Note: the PDK is modified. The flow below ran on ASAP7 with modified .lib files, in which the cells' delays, pin capacitances and power were randomly rescaled. The results are therefore not those of the original ASAP7. The other PDK files (.lef, .gds, wire RC) are unchanged.

## src/rtl/pt_flt_pkg.sv

```systemverilog
// Shared definitions for the pt_flt float word: opcode, field layout and the
// decoder state encoding. Imported by the CPU and by the decoder.
package pt_flt_pkg;

  localparam logic [3:0] PT_FLT_OPCODE = 4'b1101;

  localparam int FLT_BIAS  = 127;
  localparam int FLT_MAN_W = 7;
  localparam int FLT_EXP_W = 8;

  localparam int SIGN_BIT = 15;
  localparam int EXP_MSB  = 14;
  localparam int EXP_LSB  = 7;
  localparam int MAN_MSB  = 6;

  localparam int INT_W = 8;
  localparam int DEC_W = 10;

  typedef enum logic [2:0] {
    S_IDLE,
    S_UNPACK,
    S_ALIGN,
    S_DIGIT,
    S_DONE
  } state_t;

endpackage

```

## src/rtl/pt_flt_decoder_if.sv

```systemverilog
// Start/busy/done handshake and result bus between the requester and the
// pt_flt decoder.
interface pt_flt_decoder_if;
  import pt_flt_pkg::*;

  logic                 start;
  logic [15:0]          flt_in;
  logic                 busy;
  logic                 done;
  logic [INT_W-1:0]     int_out;
  logic [FLT_MAN_W-1:0] frac_bin;
  logic [DEC_W-1:0]     frac_dec;
  logic                 sign_out;
  logic                 exp_err;
  logic                 zf;

  modport master (
    output start, flt_in,
    input  busy, done, int_out, frac_bin, frac_dec, sign_out, exp_err, zf
  );

  modport slave (
    input  start, flt_in,
    output busy, done, int_out, frac_bin, frac_dec, sign_out, exp_err, zf
  );

endinterface

```

## src/rtl/pt_flt_decoder_frac_digit_step.sv

```systemverilog
// One decimal digit of a binary fraction: fr*10 by shift-add, the integer
// carry-out is the digit and the low bits are the remaining fraction.
module frac_digit_step #(
  parameter int MAN_W = 7
) (
  input  logic [MAN_W-1:0] fr,
  output logic [3:0]       digit,
  output logic [MAN_W-1:0] fr_next
);

  logic [MAN_W+3:0] fr_ext;
  logic [MAN_W+3:0] prod;

  assign fr_ext  = {4'b0000, fr};
  assign prod    = (fr_ext << 3) + (fr_ext << 1);
  assign digit   = prod[MAN_W+3:MAN_W];
  assign fr_next = prod[MAN_W-1:0];

endmodule

```

## src/rtl/pt_flt_decoder.sv

```systemverilog
// Multi-cycle decoder for the pt_flt 16-bit float: integer part, binary
// fraction and truncated decimal fraction behind a start/busy/done handshake.
module pt_flt_decoder
  import pt_flt_pkg::*;
#(
  parameter int FRAC_DIGITS = 2,
  parameter int BIAS        = FLT_BIAS,
  parameter int MAN_W       = FLT_MAN_W
) (
  input  logic             clk,
  input  logic             rst_n,
  pt_flt_decoder_if.slave  bus
);

  localparam int WORK_W = MAN_W + INT_W;
  localparam logic [FLT_EXP_W-1:0] EXP_LO = BIAS[FLT_EXP_W-1:0];
  localparam logic [FLT_EXP_W-1:0] EXP_HI = EXP_LO + 8'd7;
  localparam logic [1:0] DIG_LAST = 2'(FRAC_DIGITS - 1);

  state_t               state;
  logic [15:0]          flt_q;
  logic [WORK_W-1:0]    work;
  logic [2:0]           cnt;
  logic [1:0]           dcnt;
  logic [MAN_W-1:0]     fr;
  logic [DEC_W-1:0]     dec;

  logic                 busy_q;
  logic                 done_q;
  logic [INT_W-1:0]     int_q;
  logic [MAN_W-1:0]     frac_bin_q;
  logic [DEC_W-1:0]     frac_dec_q;
  logic                 sign_q;
  logic                 exp_err_q;
  logic                 zf_q;

  logic [FLT_EXP_W-1:0] exp_f;
  logic [MAN_W-1:0]     man_f;
  logic [WORK_W-1:0]    work_sh;
  logic [3:0]           digit;
  logic [MAN_W-1:0]     fr_next;
  logic [DEC_W-1:0]     dec_next;

  assign exp_f    = flt_q[EXP_MSB:EXP_LSB];
  assign man_f    = flt_q[MAN_W-1:0];
  assign work_sh  = {work[WORK_W-2:0], 1'b0};
  assign dec_next = (dec << 3) + (dec << 1) + {{(DEC_W-4){1'b0}}, digit};

  frac_digit_step #(.MAN_W(MAN_W)) u_step (
    .fr      (fr),
    .digit   (digit),
    .fr_next (fr_next)
  );

  always_ff @(posedge clk or negedge rst_n) begin
    if (!rst_n) begin
      state      <= S_IDLE;
      flt_q      <= '0;
      work       <= '0;
      cnt        <= '0;
      dcnt       <= '0;
      fr         <= '0;
      dec        <= '0;
      busy_q     <= 1'b0;
      done_q     <= 1'b0;
      int_q      <= '0;
      frac_bin_q <= '0;
      frac_dec_q <= '0;
      sign_q     <= 1'b0;
      exp_err_q  <= 1'b0;
      zf_q       <= 1'b0;
    end else begin
      done_q <= 1'b0;
      case (state)
        S_IDLE: begin
          if (bus.start) begin
            flt_q  <= bus.flt_in;
            busy_q <= 1'b1;
            state  <= S_UNPACK;
          end
        end

        S_UNPACK: begin
          if (exp_f == '0 && man_f == '0) begin
            int_q      <= '0;
            frac_bin_q <= '0;
            frac_dec_q <= '0;
            sign_q     <= flt_q[SIGN_BIT];
            exp_err_q  <= 1'b0;
            zf_q       <= 1'b1;
            done_q     <= 1'b1;
            state      <= S_DONE;
          end else if (exp_f < EXP_LO || exp_f > EXP_HI) begin
            int_q      <= '0;
            frac_bin_q <= '0;
            frac_dec_q <= '0;
            sign_q     <= flt_q[SIGN_BIT];
            exp_err_q  <= 1'b1;
            zf_q       <= 1'b0;
            done_q     <= 1'b1;
            state      <= S_DONE;
          end else begin
            // Fixed point with MAN_W fraction bits; implicit leading one.
            work  <= {{(INT_W-1){1'b0}}, 1'b1, man_f};
            cnt   <= 3'(exp_f - EXP_LO);
            fr    <= man_f;
            dec   <= '0;
            dcnt  <= '0;
            state <= (exp_f == EXP_LO) ? S_DIGIT : S_ALIGN;
          end
        end

        S_ALIGN: begin
          work <= work_sh;
          cnt  <= cnt - 3'd1;
          if (cnt == 3'd1) begin
            fr    <= work_sh[MAN_W-1:0];
            state <= S_DIGIT;
          end
        end

        S_DIGIT: begin
          // work stays frozen here, so it still holds the aligned value.
          fr   <= fr_next;
          dec  <= dec_next;
          dcnt <= dcnt + 2'd1;
          if (dcnt == DIG_LAST) begin
            int_q      <= work[WORK_W-1:MAN_W];
            frac_bin_q <= work[MAN_W-1:0];
            frac_dec_q <= dec_next;
            sign_q     <= flt_q[SIGN_BIT];
            exp_err_q  <= 1'b0;
            zf_q       <= 1'b0;
            done_q     <= 1'b1;
            state      <= S_DONE;
          end
        end

        S_DONE: begin
          busy_q <= 1'b0;
          state  <= S_IDLE;
        end

        default: begin
          busy_q <= 1'b0;
          state  <= S_IDLE;
        end
      endcase
    end
  end

  assign bus.busy     = busy_q;
  assign bus.done     = done_q;
  assign bus.int_out  = int_q;
  assign bus.frac_bin = frac_bin_q;
  assign bus.frac_dec = frac_dec_q;
  assign bus.sign_out = sign_q;
  assign bus.exp_err  = exp_err_q;
  assign bus.zf       = zf_q;

endmodule

```

## src/flat_wrapper.sv

```systemverilog
// flat-port wrapper written by rule: the top's interface ports become plain ports
module pt_flt_decoder_flat import pt_flt_pkg::*;
#(
  parameter int FRAC_DIGITS = 2,
  parameter int BIAS        = FLT_BIAS,
  parameter int MAN_W       = FLT_MAN_W
)
  (clk, rst_n, bus_start, bus_flt_in, bus_busy, bus_done, bus_int_out, bus_frac_bin, bus_frac_dec, bus_sign_out, bus_exp_err, bus_zf);
  pt_flt_decoder_if bus_i ();
  input  logic clk;
  input  logic rst_n;
  input wire logic [$bits(bus_i.start)-1:0] bus_start;
  input wire logic [$bits(bus_i.flt_in)-1:0] bus_flt_in;
  output wire logic [$bits(bus_i.busy)-1:0] bus_busy;
  output wire logic [$bits(bus_i.done)-1:0] bus_done;
  output wire logic [$bits(bus_i.int_out)-1:0] bus_int_out;
  output wire logic [$bits(bus_i.frac_bin)-1:0] bus_frac_bin;
  output wire logic [$bits(bus_i.frac_dec)-1:0] bus_frac_dec;
  output wire logic [$bits(bus_i.sign_out)-1:0] bus_sign_out;
  output wire logic [$bits(bus_i.exp_err)-1:0] bus_exp_err;
  output wire logic [$bits(bus_i.zf)-1:0] bus_zf;
  assign bus_i.start = bus_start;
  assign bus_i.flt_in = bus_flt_in;
  assign bus_busy = bus_i.busy;
  assign bus_done = bus_i.done;
  assign bus_int_out = bus_i.int_out;
  assign bus_frac_bin = bus_i.frac_bin;
  assign bus_frac_dec = bus_i.frac_dec;
  assign bus_sign_out = bus_i.sign_out;
  assign bus_exp_err = bus_i.exp_err;
  assign bus_zf = bus_i.zf;
  pt_flt_decoder #(.FRAC_DIGITS(FRAC_DIGITS), .BIAS(BIAS), .MAN_W(MAN_W)) u_core (.clk(clk), .rst_n(rst_n), .bus(bus_i));
endmodule
```

## config.mk

```make
export PLATFORM = asap7
export DESIGN_NAME = pt_flt_decoder_flat
export DESIGN_NICKNAME = d
export VERILOG_FILES = /design/src/rtl/pt_flt_pkg.sv /design/src/rtl/pt_flt_decoder_if.sv /design/src/rtl/pt_flt_decoder_frac_digit_step.sv /design/src/rtl/pt_flt_decoder.sv /design/src/flat_wrapper.sv
export SDC_FILE = /design/constraint.sdc
export NUM_CORES = 1
export LEC_CHECK = 0
export ABC_AREA = 1
export BUFFER_PORTS_ARGS = -buffer_cell BUFx4_ASAP7_75t_R
export CAP_MARGIN = 25
export CORE_UTILIZATION = 40
export CORNER = WC
export CTS_CLUSTER_DIAMETER = 25
export DETAILED_ROUTE_END_ITERATION = 8
export GPL_TIMING_DRIVEN = 0
export PLACE_DENSITY = 0.66
export SYNTH_ARGS = -nofsm -noshare
export SYNTH_HDL_FRONTEND = slang
export SYNTH_SLANG_ARGS = --single-unit
export WC_NLDM_LIB_FILES = /design/modified/asap7sc7p5t_AO_RVT_SS_nldm_211120.lib /design/modified/asap7sc7p5t_INVBUF_RVT_SS_nldm_220122.lib /design/modified/asap7sc7p5t_OA_RVT_SS_nldm_211120.lib /design/modified/asap7sc7p5t_SIMPLE_RVT_SS_nldm_211120.lib /design/modified/asap7sc7p5t_SEQ_RVT_SS_nldm_220123.lib
```

## constraint.sdc

```tcl
# times in ps, capacitances in fF
create_clock -name clk -period 3100 [get_ports clk]
set_input_delay 465 -clock clk [delete_from_list [all_inputs] [get_ports clk]]
set_output_delay 465 -clock clk [all_outputs]
set_load 0.5 [all_outputs]
```

## asap7_excerpts/config.mk

```make
# Excerpt of asap7/config.mk
# The design's config.mk overrides what is set with ?=.
export DONT_USE_CELLS          = *x1p*_ASAP7* *xp*_ASAP7*
export DONT_USE_CELLS          += SDF* ICG*
export PLACE_DENSITY ?= 0.60
export MIN_ROUTING_LAYER       ?= M2
export MIN_CLK_ROUTING_LAYER   ?= M4
export MAX_ROUTING_LAYER       ?= M7
```

## asap7_excerpts/tech.lef

```lef
# Excerpt of asap7/lef/asap7_tech_1x_201209.lef
LAYER M1
  TYPE ROUTING ;
  DIRECTION VERTICAL ;
  PITCH 0.036 ;
  WIDTH 0.018 ;
END M1
LAYER M2
  TYPE ROUTING ;
  DIRECTION HORIZONTAL ;
  WIDTH 0.018 ;
  PITCH 0.045 0.036 ;
END M2
LAYER M3
  TYPE ROUTING ;
  DIRECTION VERTICAL ;
  PITCH 0.036 ;
  WIDTH 0.018 ;
END M3
LAYER M4
  TYPE ROUTING ;
  DIRECTION HORIZONTAL ;
  PITCH 0.048 ;
  WIDTH 0.024 ;
END M4
LAYER M5
  TYPE ROUTING ;
  DIRECTION VERTICAL ;
  PITCH 0.048 ;
  WIDTH 0.024 ;
END M5
LAYER M6
  TYPE ROUTING ;
  DIRECTION HORIZONTAL ;
  PITCH 0.064 ;
  WIDTH 0.032 ;
END M6
LAYER M7
  TYPE ROUTING ;
  DIRECTION VERTICAL ;
  PITCH 0.064 ;
  WIDTH 0.032 ;
  TYPE ROUTING ;
  DIRECTION VERTICAL ;
END M7
# Excerpt of asap7/lef/asap7sc7p5t_28_R_1x_220121a.lef
SITE asap7sc7p5t
  CLASS CORE ;
  SIZE 0.054 BY 0.270 ;
END asap7sc7p5t
```

## asap7_excerpts/setRC.tcl

```tcl
# Excerpt of asap7/setRC.tcl
# Resistance in kohm and capacitance in fF, per um of wire. Final timing uses extracted values instead.
set_layer_rc -layer M2 -resistance 4.62311E-02 -capacitance 1.84542E-01
set_layer_rc -layer M3 -resistance 3.63251E-02 -capacitance 1.53955E-01
set_layer_rc -layer M4 -resistance 2.03083E-02 -capacitance 1.89434E-01
set_layer_rc -layer M5 -resistance 1.93005E-02 -capacitance 1.71593E-01
set_layer_rc -layer M6 -resistance 1.18619E-02 -capacitance 1.76146E-01
set_layer_rc -layer M7 -resistance 1.25311E-02 -capacitance 1.47030E-01
set_wire_rc -signal -resistance 3.23151E-02 -capacitance 1.73323E-01
set_wire_rc -clock -resistance 5.13971E-02 -capacitance 1.44549E-01
```

## asap7_excerpts/modified/cells.lib

```liberty
/* Modified .lib (not the original ASAP7 values) */
/* Excerpt of the modified library that the flow read. It holds, for a selection of cell families,
   the type with the most total area after synthesis of run 1. Some cells of the worst setup path
   after layout of run 1 are included. Delay tables are given for some arcs of that path, cut to the
   rows and columns near its slews and loads. Where several tables fit an arc's edges, the slowest
   sets its delay; tables that set no delay on this path are left out. Further tables are examples,
   with their first few index points only. All files have the units and conditions of the first.
   Everything else is left out. */
/* /design/modified/asap7sc7p5t_AO_RVT_SS_nldm_211120.lib (modified) */
library (asap7sc7p5t_AO_RVT_SS_nldm_211120) {
  delay_model : table_lookup;
  capacitive_load_unit (1,ff);
  leakage_power_unit : "1pW";
  time_unit : "1ps";
  voltage_unit : "1V";
  nom_voltage : 0.63;
  lu_table_template (delay_template_7x7_x1) {
    variable_1 : input_net_transition;
    variable_2 : total_output_net_capacitance;
  }
  power_lut_template (power_template_7x7_x1) {
    variable_1 : input_transition_time;
    variable_2 : total_output_net_capacitance;
  }
  cell (AO21x1_ASAP7_75t_R) {
    area : 0.08748;
    leakage_power () {
      value : 1739.17;
    }
    pin (Y) {
      direction : output;
      function : "(A1 * A2) + (B)";
      max_capacitance : 46.08;
      internal_power () {
        related_pin : "B";
        when : "(!A1 * !A2)";
        rise_power (power_template_7x7_x1) {
          index_1 ("5, 10");
          index_2 ("0.72, 1.44, 2.88");
          values ( \
            "0.0561458, 0.0579877, 0.0593953", \
            "0.0545195, 0.0564326, 0.0579732" \
          );
        }
      }
    }
    pin (A1) {
      direction : input;
      capacitance : 0.483636;
    }
    pin (A2) {
      direction : input;
      capacitance : 0.496557;
    }
    pin (B) {
      direction : input;
      capacitance : 0.497393;
    }
  }
  cell (AOI21x1_ASAP7_75t_R) {
    area : 0.11664;
    pin (Y) {
      direction : output;
      function : "(!A1 * !B) + (!A2 * !B)";
      max_capacitance : 23.04;
      timing () {
        related_pin : "A2";
        timing_sense : negative_unate;
        timing_type : combinational;
        cell_rise (delay_template_7x7_x1) {
          index_1 ("10, 20, 40");
          index_2 ("0.36, 0.72, 1.44, 2.88");
          values ( \
            "18.3579, 21.4555, 27.558, 39.6789", \
            "21.6797, 24.8452, 30.9459, 43.1392", \
            "26.3489, 30.1516, 37.2203, 49.7886" \
          );
        }
      }
    }
    pin (A1) {
      direction : input;
      capacitance : 0.967683;
    }
    pin (A2) {
      direction : input;
      capacitance : 0.832231;
    }
    pin (B) {
      direction : input;
      capacitance : 1.00237;
    }
  }
}
/* /design/modified/asap7sc7p5t_INVBUF_RVT_SS_nldm_220122.lib (modified) */
library (asap7sc7p5t_INVBUF_RVT_SS_nldm_211120) {
  lu_table_template (delay_template_7x7_x1) {
    variable_1 : input_net_transition;
    variable_2 : total_output_net_capacitance;
  }
  cell (BUFx2_ASAP7_75t_R) {
    area : 0.0729;
    leakage_power () {
      value : 2640.26;
    }
    pin (Y) {
      direction : output;
      function : "A";
      max_capacitance : 92.16;
      timing () {
        related_pin : "A";
        timing_sense : positive_unate;
        timing_type : combinational;
        cell_rise (delay_template_7x7_x1) {
          index_1 ("5, 10, 20");
          index_2 ("1.44, 2.88");
          values ( \
            "47.1057, 57.3303", \
            "50.7671, 61.0374", \
            "57.7012, 67.8789" \
          );
        }
      }
    }
    pin (A) {
      direction : input;
      capacitance : 0.48624;
    }
  }
  cell (INVx1_ASAP7_75t_R) {
    area : 0.04374;
    leakage_power () {
      value : 565.726;
    }
    pin (Y) {
      direction : output;
      function : "!A";
      max_capacitance : 46.08;
      timing () {
        related_pin : "A";
        timing_sense : negative_unate;
        timing_type : combinational;
        cell_fall (delay_template_7x7_x1) {
          index_1 ("80, 160, 320");
          index_2 ("0.72, 1.44, 2.88");
          values ( \
            "39.9706, 53.2206, 72.6459", \
            "54.089, 72.3852, 99.1525", \
            "72.3977, 98.1748, 135.784" \
          );
        }
      }
    }
    pin (A) {
      direction : input;
      capacitance : 0.486163;
    }
  }
}
/* /design/modified/asap7sc7p5t_OA_RVT_SS_nldm_211120.lib (modified) */
library (asap7sc7p5t_OA_RVT_SS_nldm_211120) {
  lu_table_template (delay_template_7x7_x1) {
    variable_1 : input_net_transition;
    variable_2 : total_output_net_capacitance;
  }
  cell (OA22x2_ASAP7_75t_R) {
    area : 0.1458;
    pin (Y) {
      direction : output;
      function : "(A1 * B1) + (A1 * B2) + (A2 * B1) + (A2 * B2)";
      max_capacitance : 92.16;
      timing () {
        related_pin : "A2";
        timing_sense : positive_unate;
        timing_type : combinational;
        when : "(!A1 * B1 * !B2)";
        cell_fall (delay_template_7x7_x1) {
          index_1 ("40, 80");
          index_2 ("1.44, 2.88");
          values ( \
            "68.1103, 75.9633", \
            "83.3127, 91.4906" \
          );
        }
      }
    }
    pin (A1) {
      direction : input;
      capacitance : 0.510564;
    }
    pin (A2) {
      direction : input;
      capacitance : 0.549096;
    }
    pin (B1) {
      direction : input;
      capacitance : 0.465357;
    }
    pin (B2) {
      direction : input;
      capacitance : 0.518473;
    }
  }
  cell (OAI21x1_ASAP7_75t_R) {
    area : 0.11664;
    leakage_power () {
      value : 2271.96;
    }
    pin (Y) {
      direction : output;
      function : "(!A1 * !A2) + (!B)";
      max_capacitance : 46.08;
    }
    pin (A1) {
      direction : input;
      capacitance : 1.03852;
    }
    pin (A2) {
      direction : input;
      capacitance : 0.883111;
    }
    pin (B) {
      direction : input;
      capacitance : 1.17924;
    }
  }
}
/* /design/modified/asap7sc7p5t_SIMPLE_RVT_SS_nldm_211120.lib (modified) */
library (asap7sc7p5t_SIMPLE_RVT_SS_nldm_211120) {
  lu_table_template (delay_template_7x7_x1) {
    variable_1 : input_net_transition;
    variable_2 : total_output_net_capacitance;
  }
  power_lut_template (power_template_7x7_x1) {
    variable_1 : input_transition_time;
    variable_2 : total_output_net_capacitance;
  }
  cell (AND2x2_ASAP7_75t_R) {
    area : 0.08748;
    leakage_power () {
      value : 2574.64;
    }
    pin (Y) {
      direction : output;
      function : "(A * B)";
      max_capacitance : 92.16;
    }
    pin (A) {
      direction : input;
      capacitance : 0.353522;
    }
    pin (B) {
      direction : input;
      capacitance : 0.387407;
    }
  }
  cell (AND5x1_ASAP7_75t_R) {
    area : 0.11664;
    pin (Y) {
      direction : output;
      function : "(A * B * C * D * E)";
      max_capacitance : 368.64;
      timing () {
        related_pin : "B";
        timing_sense : positive_unate;
        timing_type : combinational;
        cell_rise (delay_template_7x7_x1) {
          index_1 ("40, 80");
          index_2 ("5.76, 11.52, 23.04");
          values ( \
            "96.0152, 134.166, 208.828", \
            "104.977, 143.147, 217.835" \
          );
        }
      }
    }
    pin (A) {
      direction : input;
      capacitance : 0.380009;
    }
    pin (B) {
      direction : input;
      capacitance : 0.342138;
    }
    pin (C) {
      direction : input;
      capacitance : 0.341092;
    }
    pin (D) {
      direction : input;
      capacitance : 0.340864;
    }
    pin (E) {
      direction : input;
      capacitance : 0.3709;
    }
  }
  cell (FAx1_ASAP7_75t_R) {
    area : 0.20412;
    leakage_power () {
      value : 3937.48;
    }
    pin (CON) {
      direction : output;
      function : "(!A * !B) + (!A * !CI) + (!B * !CI)";
      max_capacitance : 46.08;
      timing () {
        related_pin : "B";
        timing_sense : negative_unate;
        timing_type : combinational;
        when : "(!A * CI)";
        cell_rise (delay_template_7x7_x1) {
          index_1 ("160, 320");
          index_2 ("0.72, 1.44");
          values ( \
            "82.1561, 99.9126", \
            "106.023, 129.383" \
          );
        }
      }
    }
    pin (SN) {
      direction : output;
      function : "(A * B * !CI) + (A * !B * CI) + (!A * B * CI) + (!A * !B * !CI)";
      max_capacitance : 46.08;
    }
    pin (A) {
      direction : input;
      capacitance : 1.88319;
    }
    pin (B) {
      direction : input;
      capacitance : 2.06054;
    }
    pin (CI) {
      direction : input;
      capacitance : 1.56363;
    }
  }
  cell (NAND2x1_ASAP7_75t_R) {
    area : 0.08748;
    leakage_power () {
      value : 866.915;
    }
    pin (Y) {
      direction : output;
      function : "(!A) + (!B)";
      max_capacitance : 46.08;
      timing () {
        related_pin : "A";
        timing_sense : negative_unate;
        timing_type : combinational;
        cell_rise (delay_template_7x7_x1) {
          index_1 ("40, 80, 160");
          index_2 ("0.72, 1.44, 2.88, 5.76");
          values ( \
            "38.4072, 46.2109, 59.8067, 85.701", \
            "51.8573, 62.5083, 79.9791, 107.476", \
            "70.4471, 85.06, 108.816, 146.128" \
          );
        }
      }
    }
    pin (A) {
      direction : input;
      capacitance : 0.952646;
    }
    pin (B) {
      direction : input;
      capacitance : 0.952177;
    }
  }
  cell (NOR2x1_ASAP7_75t_R) {
    area : 0.08748;
    leakage_power () {
      value : 1555.41;
    }
    pin (Y) {
      direction : output;
      function : "(!A * !B)";
      max_capacitance : 46.08;
      timing () {
        related_pin : "B";
        timing_sense : negative_unate;
        timing_type : combinational;
        cell_rise (delay_template_7x7_x1) {
          index_1 ("40, 80, 160");
          index_2 ("0.72, 1.44");
          values ( \
            "21.3129, 27.9364", \
            "26.433, 35.1443", \
            "32.1339, 44.0175" \
          );
        }
      }
      internal_power () {
        related_pin : "B";
        rise_power (power_template_7x7_x1) {
          index_1 ("5, 10, 20");
          index_2 ("0.72, 1.44");
          values ( \
            "0.161157, 0.163502", \
            "0.156836, 0.159649", \
            "0.15335, 0.155639" \
          );
        }
      }
    }
    pin (A) {
      direction : input;
      capacitance : 0.949607;
    }
    pin (B) {
      direction : input;
      capacitance : 0.965211;
    }
  }
  cell (OR3x1_ASAP7_75t_R) {
    area : 0.08748;
    leakage_power () {
      value : 781.131;
    }
    pin (Y) {
      direction : output;
      function : "(A) + (B) + (C)";
      max_capacitance : 46.08;
      timing () {
        related_pin : "A";
        timing_sense : positive_unate;
        timing_type : combinational;
        cell_rise (delay_template_7x7_x1) {
          index_1 ("5, 10, 20");
          index_2 ("0.72, 1.44, 2.88");
          values ( \
            "19.4433, 24.369, 33.8076", \
            "21.206, 26.1559, 35.639", \
            "24.7212, 29.6448, 39.0201" \
          );
        }
      }
    }
    pin (A) {
      direction : input;
      capacitance : 0.488769;
    }
    pin (B) {
      direction : input;
      capacitance : 0.454704;
    }
    pin (C) {
      direction : input;
      capacitance : 0.455167;
    }
  }
  cell (TIEHIx1_ASAP7_75t_R) {
    area : 0.04374;
    leakage_power () {
      value : 1.18495;
    }
    pin (H) {
      direction : output;
      function : "1";
    }
  }
  cell (XOR2x2_ASAP7_75t_R) {
    area : 0.16038;
    leakage_power () {
      value : 3258.61;
    }
    pin (Y) {
      direction : output;
      function : "(A * !B) + (!A * B)";
      max_capacitance : 92.16;
      timing () {
        related_pin : "A";
        timing_sense : positive_unate;
        timing_type : combinational;
        when : "!B";
        cell_rise (delay_template_7x7_x1) {
          index_1 ("5, 10");
          index_2 ("1.44, 2.88, 5.76");
          values ( \
            "48.9189, 57.9607, 73.5399", \
            "51.0759, 60.0985, 75.6666" \
          );
        }
      }
    }
    pin (A) {
      direction : input;
      capacitance : 0.652386;
    }
    pin (B) {
      direction : input;
      capacitance : 0.69389;
    }
  }
}
/* /design/modified/asap7sc7p5t_SEQ_RVT_SS_nldm_220123.lib (modified) */
library (asap7sc7p5t_SEQ_RVT_SS_nldm_220123) {
  lu_table_template (delay_template_7x7) {
    variable_1 : input_net_transition;
    variable_2 : total_output_net_capacitance;
  }
  power_lut_template (passive_power_template_7x1) {
    variable_1 : input_transition_time;
  }
  cell (DFFASRHQNx1_ASAP7_75t_R) {
    area : 0.37908;
    leakage_power () {
      value : 5005.49;
    }
    pin (QN) {
      direction : output;
      function : "IQN";
      max_capacitance : 46.08;
      timing () {
        related_pin : "CLK";
        timing_sense : non_unate;
        timing_type : rising_edge;
        cell_fall (delay_template_7x7) {
          index_1 ("40, 80, 160, 320");
          index_2 ("2.88, 5.76");
          values ( \
            "212.915, 250.487", \
            "233.142, 270.752", \
            "261.8, 299.415", \
            "302.347, 339.941" \
          );
        }
      }
    }
    pin (CLK) {
      direction : input;
      capacitance : 0.438322;
      internal_power () {
        when : "(!D * !RESETN * !SETN * !QN)";
        rise_power (passive_power_template_7x1) {
          index_1 ("5, 10");
          values ( \
            "0.165569, 0.164343" \
          );
        }
      }
    }
    pin (D) {
      direction : input;
      capacitance : 0.533089;
    }
    pin (RESETN) {
      direction : input;
      capacitance : 0.711065;
    }
    pin (SETN) {
      direction : input;
      capacitance : 1.03667;
    }
    ff (IQN,IQNN) {
      clear : "!SETN";
      clocked_on : "CLK";
      next_state : "!D";
      preset : "!RESETN";
    }
  }
}
```

# results with the modified .lib
## Cells and area after synthesis of run 1, for the excerpt's cell types

Instances and area:

| cell | count | area of all instances (µm²) |
|---|---|---|
| DFFASRHQNx1 | 85 | 32.222 |
| NOR2x1 | 75 | 6.561 |
| AO21x1 | 50 | 4.374 |
| INVx1 | 91 | 3.980 |
| AND2x2 | 24 | 2.100 |
| XOR2x2 | 11 | 1.764 |
| BUFx2 | 22 | 1.604 |
| AOI21x1 | 12 | 1.400 |
| OAI21x1 | 11 | 1.283 |
| NAND2x1 | 11 | 0.962 |
| OR3x1 | 11 | 0.962 |
| FAx1 | 3 | 0.612 |
| AND5x1 | 4 | 0.467 |
| OA22x2 | 1 | 0.146 |
| TIEHIx1 | 1 | 0.044 |
| types not in the excerpt (19) | 91 | 10.979 |
| total | 503 | 69.459 |

## Slew, load and delay along the final worst setup path of run 1

With extracted wires. A load is pins plus wire; the timer also models wire resistance, so a delay can differ from the table's value at that load.

| start of the path | value |
|---|---|
| kind | reg-to-reg |
| launch clock arrival | 201.5 ps |

Arc by arc:

| cell | pins | transitions | input wire delay (ps) | input transition (ps) | output load (fF) | cell delay (ps) | output arrival (ps) |
|---|---|---|---|---|---|---|---|
| DFFASRHQNx1 | CLK->QN | rise->fall | 0.0 | 82.7 | 4.69 | 257.6 | 459.1 |
| NAND2x1 | A->Y | fall->rise | 0.3 | 148.1 | 2.80 | 103.2 | 562.6 |
| INVx1 | A->Y | rise->fall | 0.2 | 116.8 | 2.16 | 73.4 | 636.2 |
| NOR2x1 | B->Y | fall->rise | 0.1 | 81.9 | 1.19 | 32.3 | 668.6 |
| AND5x1 | B->Y | rise->rise | 0.1 | 42.5 | 1.28 | 66.9 | 735.5 |
| NOR2x1 | B->Y | rise->fall | 0.2 | 33.7 | 2.11 | 28.4 | 764.2 |
| FAx1 | A->SN | fall->fall | 0.2 | 32.0 | 3.11 | 168.0 | 932.4 |
| FAx1 | B->CON | fall->rise | 0.2 | 184.5 | 1.41 | 103.6 | 1036.2 |
| NOR2x1 | A->Y | rise->fall | 0.1 | 131.6 | 1.13 | 47.1 | 1083.3 |
| OA22x2 | A2->Y | fall->fall | 0.1 | 45.8 | 1.60 | 71.1 | 1154.5 |
| AND2x2 | B->Y | fall->fall | 0.1 | 29.8 | 1.17 | 36.7 | 1191.4 |
| OA21x2 | A1->Y | fall->fall | 0.1 | 14.3 | 1.63 | 55.7 | 1247.1 |
| AOI21x1 | A2->Y | fall->rise | 0.2 | 26.5 | 1.41 | 32.7 | 1280.0 |
| AO22x1 | B1->Y | rise->rise | 0.1 | 70.6 | 0.75 | 58.4 | 1338.5 |

| at the end point | value |
|---|---|
| arrival time | 1338.6 ps |
| data required time | 3256.6 ps |
| setup slack | 1918.1 ps |

# results with the modified .lib
==> results of run 1 <==
==> critical path, delay by kind of cell, from the launching register on <==
kind,cells,cell delay [ps]
AND/OR/NAND/NOR,6,315
flip-flops,1,258
AO/OA/AOI/OAI,4,218
buffers and inverters,1,73
adder cells (fa/ha/maj),2,272
==> placed cells by master (no fill, tap or decap), drive strengths merged, types with 2 or more instances in the layout <==
cell        n
INV        98
BUF        90
DFFASRHQN  85
TIEHI      85
NOR2       75
AO21       51
AND2       24
AND3       22
AO22       19
AOI21      12
NAND2      11
OR3        11
OAI21      11
XOR2       11
AO32       10
AO221       7
OA21        6
AND5        4
NOR3        3
OAI22       3
FA          3
AOI22       2
OR2         2
XNOR2       2
CKINVDC     2
==> layer usage <==
metal	wire length (µm)	part of all wire	vias up
M1	-	-	1821
M2	525	0.40	2604
M3	659	0.50	219
M4	110	0.083	26
M5	24	0.018	0
M6	0	0	0
M7	0	0	-
==> where the power goes <==
part           internal [mW]  switching, mW  total (mW)
combinational         0.0215         0.0305      0.0528
sequential            0.0237        0.00621      0.0301
clock                0.00443        0.00989      0.0144
total                 0.0496         0.0466      0.0973
==> final cells by class <==
type	instances	area share
clock buffer	10	0.01236
tap	96	0.03341
buffer	30	0.03376
multi-input combinational	293	0.3589
sequential	85	0.3846
tie	85	0.04438
inverter	94	0.05134
timing repair buffer	50	0.06700
clock inverter	6	0.01427
==> flip-flops by register name, summed over array words and instances (netlist names) <==
register / count
u_core.state: 3
u_core.bus.busy: 1
u_core.bus.sign_out: 1
u_core.bus.frac_dec: 10
u_core.bus.int_out: 8
u_core.bus.exp_err: 1
u_core.bus.frac_bin: 7
u_core.bus.done: 1
u_core.bus.zf: 1
u_core.cnt: 3
u_core.dec: 9
u_core.work: 15
u_core.flt_q: 16
u_core.fr: 7
u_core.dcnt: 2
==> metrics by stage <==
stage / hold WS (ps) / cells / utilization / power [mW]
after CTS: 151.5 / 749 / 0.4926 / 0.09812
final: 150.4 / 749 / 0.4926 / 0.09727
after floorplan: 144.2 / 587 / - / 0.07325
after global routing: 157.9 / 749 / 0.4926 / 0.1027
after detailed placement: 155.7 / 733 / 0.4795 / 0.08360
after global placement: 150.2 / 731 / 0.4753 / 0.08260
==> path summary, 6_finish.rpt <==
| kind | from | to | cells after the start |
|---|---|---|---|
| max reg2reg | u_core.fr[2] | u_core.dec[8] | 13 |
| max in group asynchronous | rst_n | u_core.fr[4] | 3 |
| max | u_core.fr[2] | u_core.dec[8] | 13 |
| min | u_core.work[6] | u_core.work[7] | 1 |
| min reg2reg | u_core.work[6] | u_core.work[7] | 1 |
| min in group asynchronous | rst_n | u_core.bus.int_out[2] | 1 |
==> cell families after synthesis <==
group	Yosys count	share of synthesized area
AOI/OAI and AO/OA	124	0.1961
xor gates and xnor gates	13	0.03002
adders and majority gates	3	0.008816
buffers and inverters	124	0.1026
DFF	85	0.4639
other	1	0.0006297
and+or+nand+nor	153	0.1979
==> results.cfg, run 1 <==
[layout]
postLayoutCellArea_um2 = 83.78
multi_input_area_um2 = 30.06
sequential_cell_area_um2 = 32.22
design.final.nets = 670
n_fill_cell = 875
share_of_cells_above_drive_strength_1 = 0.2266
antenna_cells_inserted = 0
area_growth_syn_to_layout_pct = 20.61

[clocking]
tritoncts = done
cts-buffers-inserted = 9
h_tree_depth = 3
cts.sinks = 85
cts_setup_buffers = 0
max-clock-path-buffers = 2
postCtsResizedCells = 0
cts.root.buffer_cell = BUFx4_ASAP7_75t_R
clkSlewWorstSetupHoldPaths_ps = 84
number_of_hold_buffers_added_after_cts = 0
clkLatencyLatePin_ps = 203

[detailed_routing]
routed_wirelength_mm = 1.320
drt-pass1-iter-count = 4
route.antenna.remaining_nets = 0
initialDrtViolationCount = 109
routed-via-count = 4670
post_dr_wirelength_cell_um = 1.762
vias_per_cell = 6.235
final_routed_drc_violation_total = 0

[placed_design]
dpl.hpwl_mm = 1.045
dpl-instance-area_um2 = 81.55
final_weighted_congestion_of_routability_driven_global_placement = 0.5638
placement.setup.worst_slack_ps = 1932
portBuffers = 48

[hold_path]
min_path_type = reg2reg

[floorplan]
die_width_um = 15.18
floorplan.rows = 48
num_io_pins = 49
die_y_um = 15.18
floorplan.initialDensity = 0.4084
core_um2 = 170.1
die_area_um2 = 230.3

[logic_synthesis]
synth.avg_cell_area_um2 = 0.1381
ys.flop_type = DFFASRHQNx1_ASAP7_75t_R
netlist_instances = 503
netlist_top_cells_count = INVx1_ASAP7_75t_R (91), DFFASRHQNx1_ASAP7_75t_R (85), NOR2x1_ASAP7_75t_R (75)
yosys_register_bits = 85
syn-cell-area_um2 = 69.46
synth-warning-count = 1
async_flop_share = 1.000
synth_most_common_cell = INVx1_ASAP7_75t_R
synthDominantAreaCellType = DFFASRHQNx1_ASAP7_75t_R
seq_area_frac_synth = 0.4639
synthDominantCellAreaShare = 0.4639
yosys-top-cells-area = DFFASRHQNx1_ASAP7_75t_R (46%), NOR2x1_ASAP7_75t_R (9.4%), AO21x1_ASAP7_75t_R (6.3%), INVx1_ASAP7_75t_R (5.7%), AO22x1_ASAP7_75t_R (3.6%)
synth_cell_type_count = 34

[sta]
post-route-worst-setup-slack_ps = 1918
layout_min_cycle_time_ps = 1182
final-max-slew-violation-count = 0
final_min_period_over_clock_period = 0.3813
setup-violations-final = 0
maxClockFrequency_mhz = 846.1
slew-limit-headroom = 0.3400
final.setup.tns_ps = 0
clock-skew-final_ps = 15.31
worstMarginPinSlew_ps = 211.2
rsz0062_at_grt = false
final-hold-violation-count = 0

[worst_setup_path]
critPathMaxStageDelay_ps = 258
timing.critical_path.mode_cell = NOR2x1_ASAP7_75t_R
start_kind = register
worst_path_max_delay_cell = DFFASRHQNx1_ASAP7_75t_R
crit_path_cell_trace = NAND2x1 > INVx1 > NOR2x1 > AND5x1 > NOR2x1 > FAx1 > FAx1 > NOR2x1 > OA22x2 > AND2x2 > OA21x2 > AOI21x1 > AO22x1
timing.critical_path.required_ps = 3257
setup.worst_path.end_class = register
worst_setup_path_type = reg2reg
worst-endpoint-arrival_ps = 1339
reg2reg_slack_ps = 1918
worst-path-max-fanout = 5

[power]
pwr_density_cell_mw_per_mm2 = 1161
cellLeakagePower_nw = 1055
ir_drop_worst_vdd_mv = 0.3316

[global_routing]
grt_pass1_wl_mm = 2.181
groute.layer.m4.usage = 0.02105
number_of_global_route_vias_before_repair = 4570
grt_util_m3 = 0.1501
grt_usage = 0.07361
gr-max-usage-layer = M2
m2_usage = 0.1691
overflow = 0
grt_start_max_net_pins = 34

[run]
maxCapViolCount = 0

[run_status]
outcome = finished, final reports clean
Power figures use the tool's default switching activity.
==> run 2: changes to the inputs <==
--- a/config.mk
+++ b/config.mk
@@ -5,7 +5,7 @@
 export SDC_FILE = /design/constraint.sdc
 export NUM_CORES = 1
 export LEC_CHECK = 0
-export ABC_AREA = 1
+export ABC_AREA = 0
 export BUFFER_PORTS_ARGS = -buffer_cell BUFx4_ASAP7_75t_R
 export CAP_MARGIN = 25
 export CORE_UTILIZATION = 40
@@ -13,7 +13,7 @@
 export CTS_CLUSTER_DIAMETER = 25
 export DETAILED_ROUTE_END_ITERATION = 8
 export GPL_TIMING_DRIVEN = 0
-export PLACE_DENSITY = 0.66
+export PLACE_DENSITY = 0.68
 export SYNTH_ARGS = -nofsm -noshare
 export SYNTH_HDL_FRONTEND = slang
 export SYNTH_SLANG_ARGS = --single-unit
==> constraint.sdc (replaced) <==
# times in ps, capacitances in fF
create_clock -name clk -period 1030 [get_ports clk]
set_input_delay 154.5 -clock clk [delete_from_list [all_inputs] [get_ports clk]]
set_output_delay 154.5 -clock clk [all_outputs]
set_load 0.5 [all_outputs]
# results with the modified .lib
==> run 2 against run 1 <==
  * The flow now finishes with violations (setup timing)
  * Clock skew fell by 1.7 ps
  * Critical path depth rose by 5
  * Final cell count rose by 2.3%
  * Sequential share of layout area fell by 2.1 points
  * Worst hold slack got worse by 120 ps
  * Core utilization rose by 0.74 points
  * Critical path type unchanged
==> results.cfg, run 2 <==
[floorplan]
num_io_pins = 49
die_area_um2 = 239.1
floorplan.rows = 49
core_um2 = 177.2
die_width_um = 15.46
floorplan.initialDensity = 0.4092
die_y_um = 15.46

[worst_setup_path]
critPathMaxStageDelay_ps = 212
worst-endpoint-arrival_ps = 1465
timing.critical_path.mode_cell = OA21x2_ASAP7_75t_R
worst_path_max_delay_cell = DFFASRHQNx1_ASAP7_75t_R
timing.critical_path.buf_inv = 2
crit_path_cell_trace = BUFx6f > NOR2x2 > FAx1 > OA211x2 > OR3x1 > NAND2x1 > XNOR2x2 > INVx2 > AND2x4 > FAx1 > OA21x2 > OA21x2 > OA22x2 > OA22x2 > OA21x2 > XNOR2x2 > AND3x1 > AO21x1
worst_setup_path_type = reg2reg
cp-startpoint = u_core.fr[2]
timing.critical_path.required_ps = 1190
cp_top_family = compound AO/OA/AOI/OAI gates
start_kind = register
worst_r2r_startpoint = u_core.fr[2]
setup.worst_path.end_class = register
worst-path-max-fanout = 6

[layout]
final_util = 0.5000
design.final.nets = 685
share_of_cells_above_drive_strength_1 = 0.3473
postLayoutCellArea_um2 = 88.59
most_frequent_cells_in_the_layout = DFFASRHQNx1_ASAP7_75t_R (85), TIEHIx1_ASAP7_75t_R (85), BUFx4_ASAP7_75t_R (56), INVx1_ASAP7_75t_R (50), AO21x1_ASAP7_75t_R (46)
area_growth_syn_to_layout_pct = 22.18
largest-register = u_core.flt_q
antenna_cells_inserted = 0
largest_register_ffs = 16
post_layout_nonfiller_instances = 766

[detailed_routing]
wl_m3_um = 751
drt-pass1-iter-count = 4
final_routed_drc_violation_total = 0
routed_wirelength_mm = 1.427
routed-via-count = 5046
m4RoutedLength_um = 98
post_dr_wirelength_cell_um = 1.863
initialDrtViolationCount = 153
m2_length_um = 558
vias_per_cell = 6.587
highest-signal-layer = M5
route.antenna.remaining_nets = 0

[logic_synthesis]
synth_most_common_cell = DFFASRHQNx1_ASAP7_75t_R
seq_area_frac_synth = 0.4444
async_flop_share = 1.000
syn-cell-area_um2 = 72.51
synth.avg_cell_area_um2 = 0.1477
yosys_register_bits = 85
synth-warning-count = 1
synthDominantCellAreaShare = 0.4444
synthDominantAreaCellType = DFFASRHQNx1_ASAP7_75t_R
netlist_instances = 491
synth_cell_type_count = 42
yosys-top-cells-area = DFFASRHQNx1_ASAP7_75t_R (44%), AO21x1_ASAP7_75t_R (5.5%), XNOR2x2_ASAP7_75t_R (5.1%), OAI22x1_ASAP7_75t_R (4.2%), OAI21x1_ASAP7_75t_R (3.7%)
netlist_top_cells_count = DFFASRHQNx1_ASAP7_75t_R (85), INVx1_ASAP7_75t_R (53), AO21x1_ASAP7_75t_R (46)
ys.flop_type = DFFASRHQNx1_ASAP7_75t_R

[clocking]
cts.root.buffer_cell = BUFx4_ASAP7_75t_R
tritoncts = done
clkSlewWorstSetupHoldPaths_ps = 74
max-clock-path-buffers = 2
clkLatencyLatePin_ps = 203
cts.sinks = 85
cts-buffers-inserted = 9
h_tree_depth = 3

[sta]
worstMarginPinSlew_ps = 211.5
final.setup.tns_ps = -2255
setup-violations-final = 11
final-max-slew-violation-count = 0
layout_min_cycle_time_ps = 1305
slew-limit-headroom = 0.3390
rsz0062_at_grt = true
final_min_period_over_clock_period = 1.267
hold_ws_ps = 27.83
final-hold-violation-count = 0
post-route-worst-setup-slack_ps = -275.4
maxClockFrequency_mhz = 766.1
clock-skew-final_ps = 13.59

[power]
pwr_density_cell_mw_per_mm2 = 3724
design_power_total_uw = 329.9
cellLeakagePower_nw = 1170
ir_drop_worst_vdd_mv = 1.169

[global_routing]
number_of_global_route_vias_before_repair = 4706
grt_usage = 0.07375
grt_pass1_wl_mm = 2.329
overflow = 0
grt_start_max_net_pins = 33

[placed_design]
place_inst = 723
dpl-instance-area_um2 = 84.86
final_weighted_congestion_of_routability_driven_global_placement = 0.5544
placement.setup.worst_slack_ps = -403.5
portBuffers = 48
dpl.hpwl_mm = 1.076

[run]
maxCapViolCount = 0

[hold_path]
min_path_type = in2async

[run_status]
failed_checks = setup timing
outcome = finished with violations
[run 2: cell count changes after synthesis, sizes merged, moves of 10 or more]
cell	delta
OAI22	+18
OAI21	+12
OA21	+11
INV	-38
NAND2	+10
NOR2	-47
XNOR2	+21
OR3	+13
AO22	-17
[run 2: worst register-to-register path, delay by kind of cell, from the launching register on]
family / cells / stage delay [ps]
and+or+nand+nor: 5 / 189
buffers and inverters: 2 / 118
AOI/OAI and AO/OA: 7 / 450
adders and majority gates: 2 / 121
DFF: 1 / 212
xor gates and xnor gates: 2 / 173
[run 2: final cells by class]
class / count / area, µm²
repair buffers: 84 / 8.456
clock buffers: 10 / 1.035
well taps: 98 / 2.858
flip-flops and latches: 85 / 32.22
tie cells: 85 / 3.718
plain buffers: 31 / 2.566
fillers: 850 / 88.59
inverters: 56 / 2.581
multi-input cells: 311 / 34.73
clock inverters: 6 / 0.4228
[run 2: cells by family (layout without fill, tap and decap cells)]
kind of cell               Yosys count  after routing  synth area share
and+or+nand+nor                    125            125            0.1562
xor gates and xnor gates            28             28           0.06193
adders and majority gates            7              7           0.01568
buffers and inverters               94            187           0.07842
DFF                                 85             85            0.4444
AOI/OAI and AO/OA                  151            151            0.2427
other                                1             85         0.0006033
[run 2: report_power, final]
part	total (mW)	internal (mW)	switching (mW)
combinational	0.195	0.0878	0.106
sequential	0.0981	0.0735	0.0244
clock	0.0370	0.0115	0.0254
[run 2: final timing paths]
| check | end | slack, ps | cells after the start |
|---|---|---|---|
| setup / recovery | u_core.bus.frac_dec[8] | -275 | 18 |
| hold / removal | u_core.dec[8] | 28 | 3 |
| setup reg to reg | u_core.bus.frac_dec[8] | -275 | 18 |
| hold reg to reg | u_core.bus.frac_bin[1] | 152 | 1 |
| max in group asynchronous | u_core.flt_q[13] | 827 | 4 |
| min in group clk | u_core.bus.busy | 41 | 3 |
[run 2: routing by layer]
layer | global-route usage | vias to the layer above
M7 | 0 | -
M6 | 0 | 0
M5 | 0.01152 | 0
M4 | 0.02478 | 30
M3 | 0.1533 | 250
M2 | 0.1688 | 2842
M1 | - | 1924
[run 2: timing repair]
item / 4_1_cts / 5_1_grt
endpoints found under the hold margin: 46 / 0
endpoints found under the setup margin: 25 / 32
hold buffers: 18 / 0
setup buffers: 10 / 6
pin swaps: 11 / 16
==> run 3: changes to the inputs <==
--- a/config.mk
+++ b/config.mk
@@ -12,7 +12,6 @@
 export CORNER = WC
 export CTS_CLUSTER_DIAMETER = 25
 export DETAILED_ROUTE_END_ITERATION = 8
-export GPL_TIMING_DRIVEN = 0
 export PLACE_DENSITY = 0.68
 export SYNTH_ARGS = -nofsm -noshare
 export SYNTH_HDL_FRONTEND = slang
# results with the modified .lib
==> run 3 against run 2 <==
  * The flow still finishes with violations (setup timing)
  * Clock power grew 4%
  * Worst hold slack gained 14 ps
  * Clock skew grew 0.62 ps
  * Die area is the same
  * Sequential power grew 0.7%
  * Final cell count shrank 0.39%
  * First-iteration DRC count grew 5.2%
  * Non-clock buffer count shrank 2
  * Via count grew 0.77%
  * Total power grew 1.2%
  * Largest cell class unchanged
  * Largest power group unchanged
==> results.cfg, run 3 (synthesis results as in run 2) <==
[sta]
final.setup.tns_ps = -1712
post-route-worst-setup-slack_ps = -216.8
final-hold-violation-count = 0
setup-violations-final = 11
clock-skew-final_ps = 14.22
hold_ws_ps = 41.83
maxClockFrequency_mhz = 802.1
worstMarginPinSlew_ps = 252.8
slew-limit-headroom = 0.2101
final_min_period_over_clock_period = 1.210
rsz0062_at_grt = true
final-max-slew-violation-count = 0
layout_min_cycle_time_ps = 1247

[layout]
share_of_cells_above_drive_strength_1 = 0.3429
largest-register = u_core.flt_q
area_growth_syn_to_layout_pct = 21.74
postLayoutCellArea_um2 = 88.27
final_util = 0.4982
design.final.nets = 683
antenna_cells_inserted = 0
most_frequent_cells_in_the_layout = DFFASRHQNx1_ASAP7_75t_R (85), TIEHIx1_ASAP7_75t_R (85), BUFx4_ASAP7_75t_R (56), INVx1_ASAP7_75t_R (50), AO21x1_ASAP7_75t_R (46)
largest_register_ffs = 16
post_layout_nonfiller_instances = 763

[global_routing]
grt_start_max_net_pins = 40
overflow = 0
grt_usage = 0.07267
grt_pass1_wl_mm = 2.307
number_of_global_route_vias_before_repair = 4828

[clocking]
h_tree_depth = 3
clkLatencyLatePin_ps = 202
cts-buffers-inserted = 9
tritoncts = done
cts.root.buffer_cell = BUFx4_ASAP7_75t_R
clkSlewWorstSetupHoldPaths_ps = 73
max-clock-path-buffers = 2
cts.sinks = 85

[detailed_routing]
post_dr_wirelength_cell_um = 1.818
route.antenna.remaining_nets = 0
routed-via-count = 5085
wl_m3_um = 742
drt-pass1-iter-count = 3
m2_length_um = 530
m4RoutedLength_um = 93
initialDrtViolationCount = 161
final_routed_drc_violation_total = 0
routed_wirelength_mm = 1.387
vias_per_cell = 6.664

[floorplan]
die_area_um2 = 239.1
floorplan.rows = 49
die_y_um = 15.46
num_io_pins = 49
floorplan.initialDensity = 0.4092
die_width_um = 15.46
core_um2 = 177.2

[placed_design]
place_inst = 727
dpl-instance-area_um2 = 85.00
dpl.hpwl_mm = 1.045
portBuffers = 48
final_weighted_congestion_of_routability_driven_global_placement = 0.5625

[run]
maxCapViolCount = 0

[worst_setup_path]
worst-endpoint-arrival_ps = 1403
setup.worst_path.end_class = register
start_kind = register
worst_setup_path_type = reg2reg
timing.critical_path.required_ps = 1186
worst-path-max-fanout = 5

[power]
ir_drop_worst_vdd_mv = 0.9457
pwr_density_cell_mw_per_mm2 = 3783
cellLeakagePower_nw = 1162

[hold_path]
min_path_type = in2reg

[run_status]
outcome = finished with violations
failed_checks = setup timing
## run 3: layer usage
| metal | up-vias | track usage |
|---|---|---|
| M2 | 2900 | 0.1625 |
| M3 | 231 | 0.1540 |
| M5 | 2 | 0.01423 |
| M4 | 33 | 0.02185 |
| M7 | - | 0 |
| M6 | 0 | 0 |
| M1 | 1919 | - |
## run 3: area by class of cell
cell class | instances | area (µm²)
well taps | 98 | 2.858
fillers | 896 | 88.91
flip-flops and latches | 85 | 32.22
repair buffers | 113 | 10.70
clock buffers | 12 | 1.268
multi-input cells | 311 | 34.67
tie cells | 85 | 3.718
clock inverters | 3 | 0.2770
inverters | 56 | 2.552
## run 3: worst paths after layout
path / start / to / slack (ps) / cells after the start
worst max-delay path: u_core.fr[2] / u_core.bus.frac_dec[9] / -217 / 15
worst min-delay path: bus_start / u_core.bus.busy / 42 / 3
worst max register to register: u_core.fr[2] / u_core.bus.frac_dec[9] / -217 / 15
worst min register to register: u_core.work[10] / u_core.work[11] / 149 / 1
max in group asynchronous: rst_n / u_core.flt_q[11] / 875 / 3
min in group asynchronous: rst_n / u_core.dec[5] / 51 / 3
## run 3: repair_timing
item                                   4_1_cts  5_1_grt
hold buffers                                18        0
endpoints found under the hold margin       55        0
pin swaps                                    7        4
setup endpoints to repair                   13       13
setup buffers                                3        1
## run 3: report_power, final
| part | total, mW | switching [mW] | leakage [nW] | internal (mW) |
|---|---|---|---|---|
| logic | 0.197 | 0.105 | 910 | 0.0904 |
| clock network | 0.0386 | 0.0254 | 32.4 | 0.0132 |
| registers | 0.0988 | 0.0251 | 220 | 0.0735 |
| total | 0.334 | 0.156 | 1160 | 0.177 |
## run 3: critical path, cell delays in order, from the launching register on
cell and delay (ps):
DFFASRHQNx1_ASAP7_75t_R 237, NOR2x2_ASAP7_75t_R 42, FAx1_ASAP7_75t_R 80, OR2x2_ASAP7_75t_R 55, AO21x1_ASAP7_75t_R 36, AO21x1_ASAP7_75t_R 49
FAx1_ASAP7_75t_R 148, INVx1_ASAP7_75t_R 88, OR5x1_ASAP7_75t_R 92, AO21x2_ASAP7_75t_R 65, AO21x1_ASAP7_75t_R 47, OA21x2_ASAP7_75t_R 45
OA211x2_ASAP7_75t_R 85, OR2x2_ASAP7_75t_R 43, NAND3x1_ASAP7_75t_R 34, AO32x1_ASAP7_75t_R 52
## run 3: metrics by stage
stage / setup WS (ps) / total power [mW]
6_report: -216.8 / 0.3339
2_1_floorplan: -322.9 / 0.2522
3_3_place_gp: -218.2 / 0.2912
3_5_place_dp: -248.2 / 0.2937
4_1_cts: -219.3 / 0.3347
5_1_grt: -258.5 / 0.3501
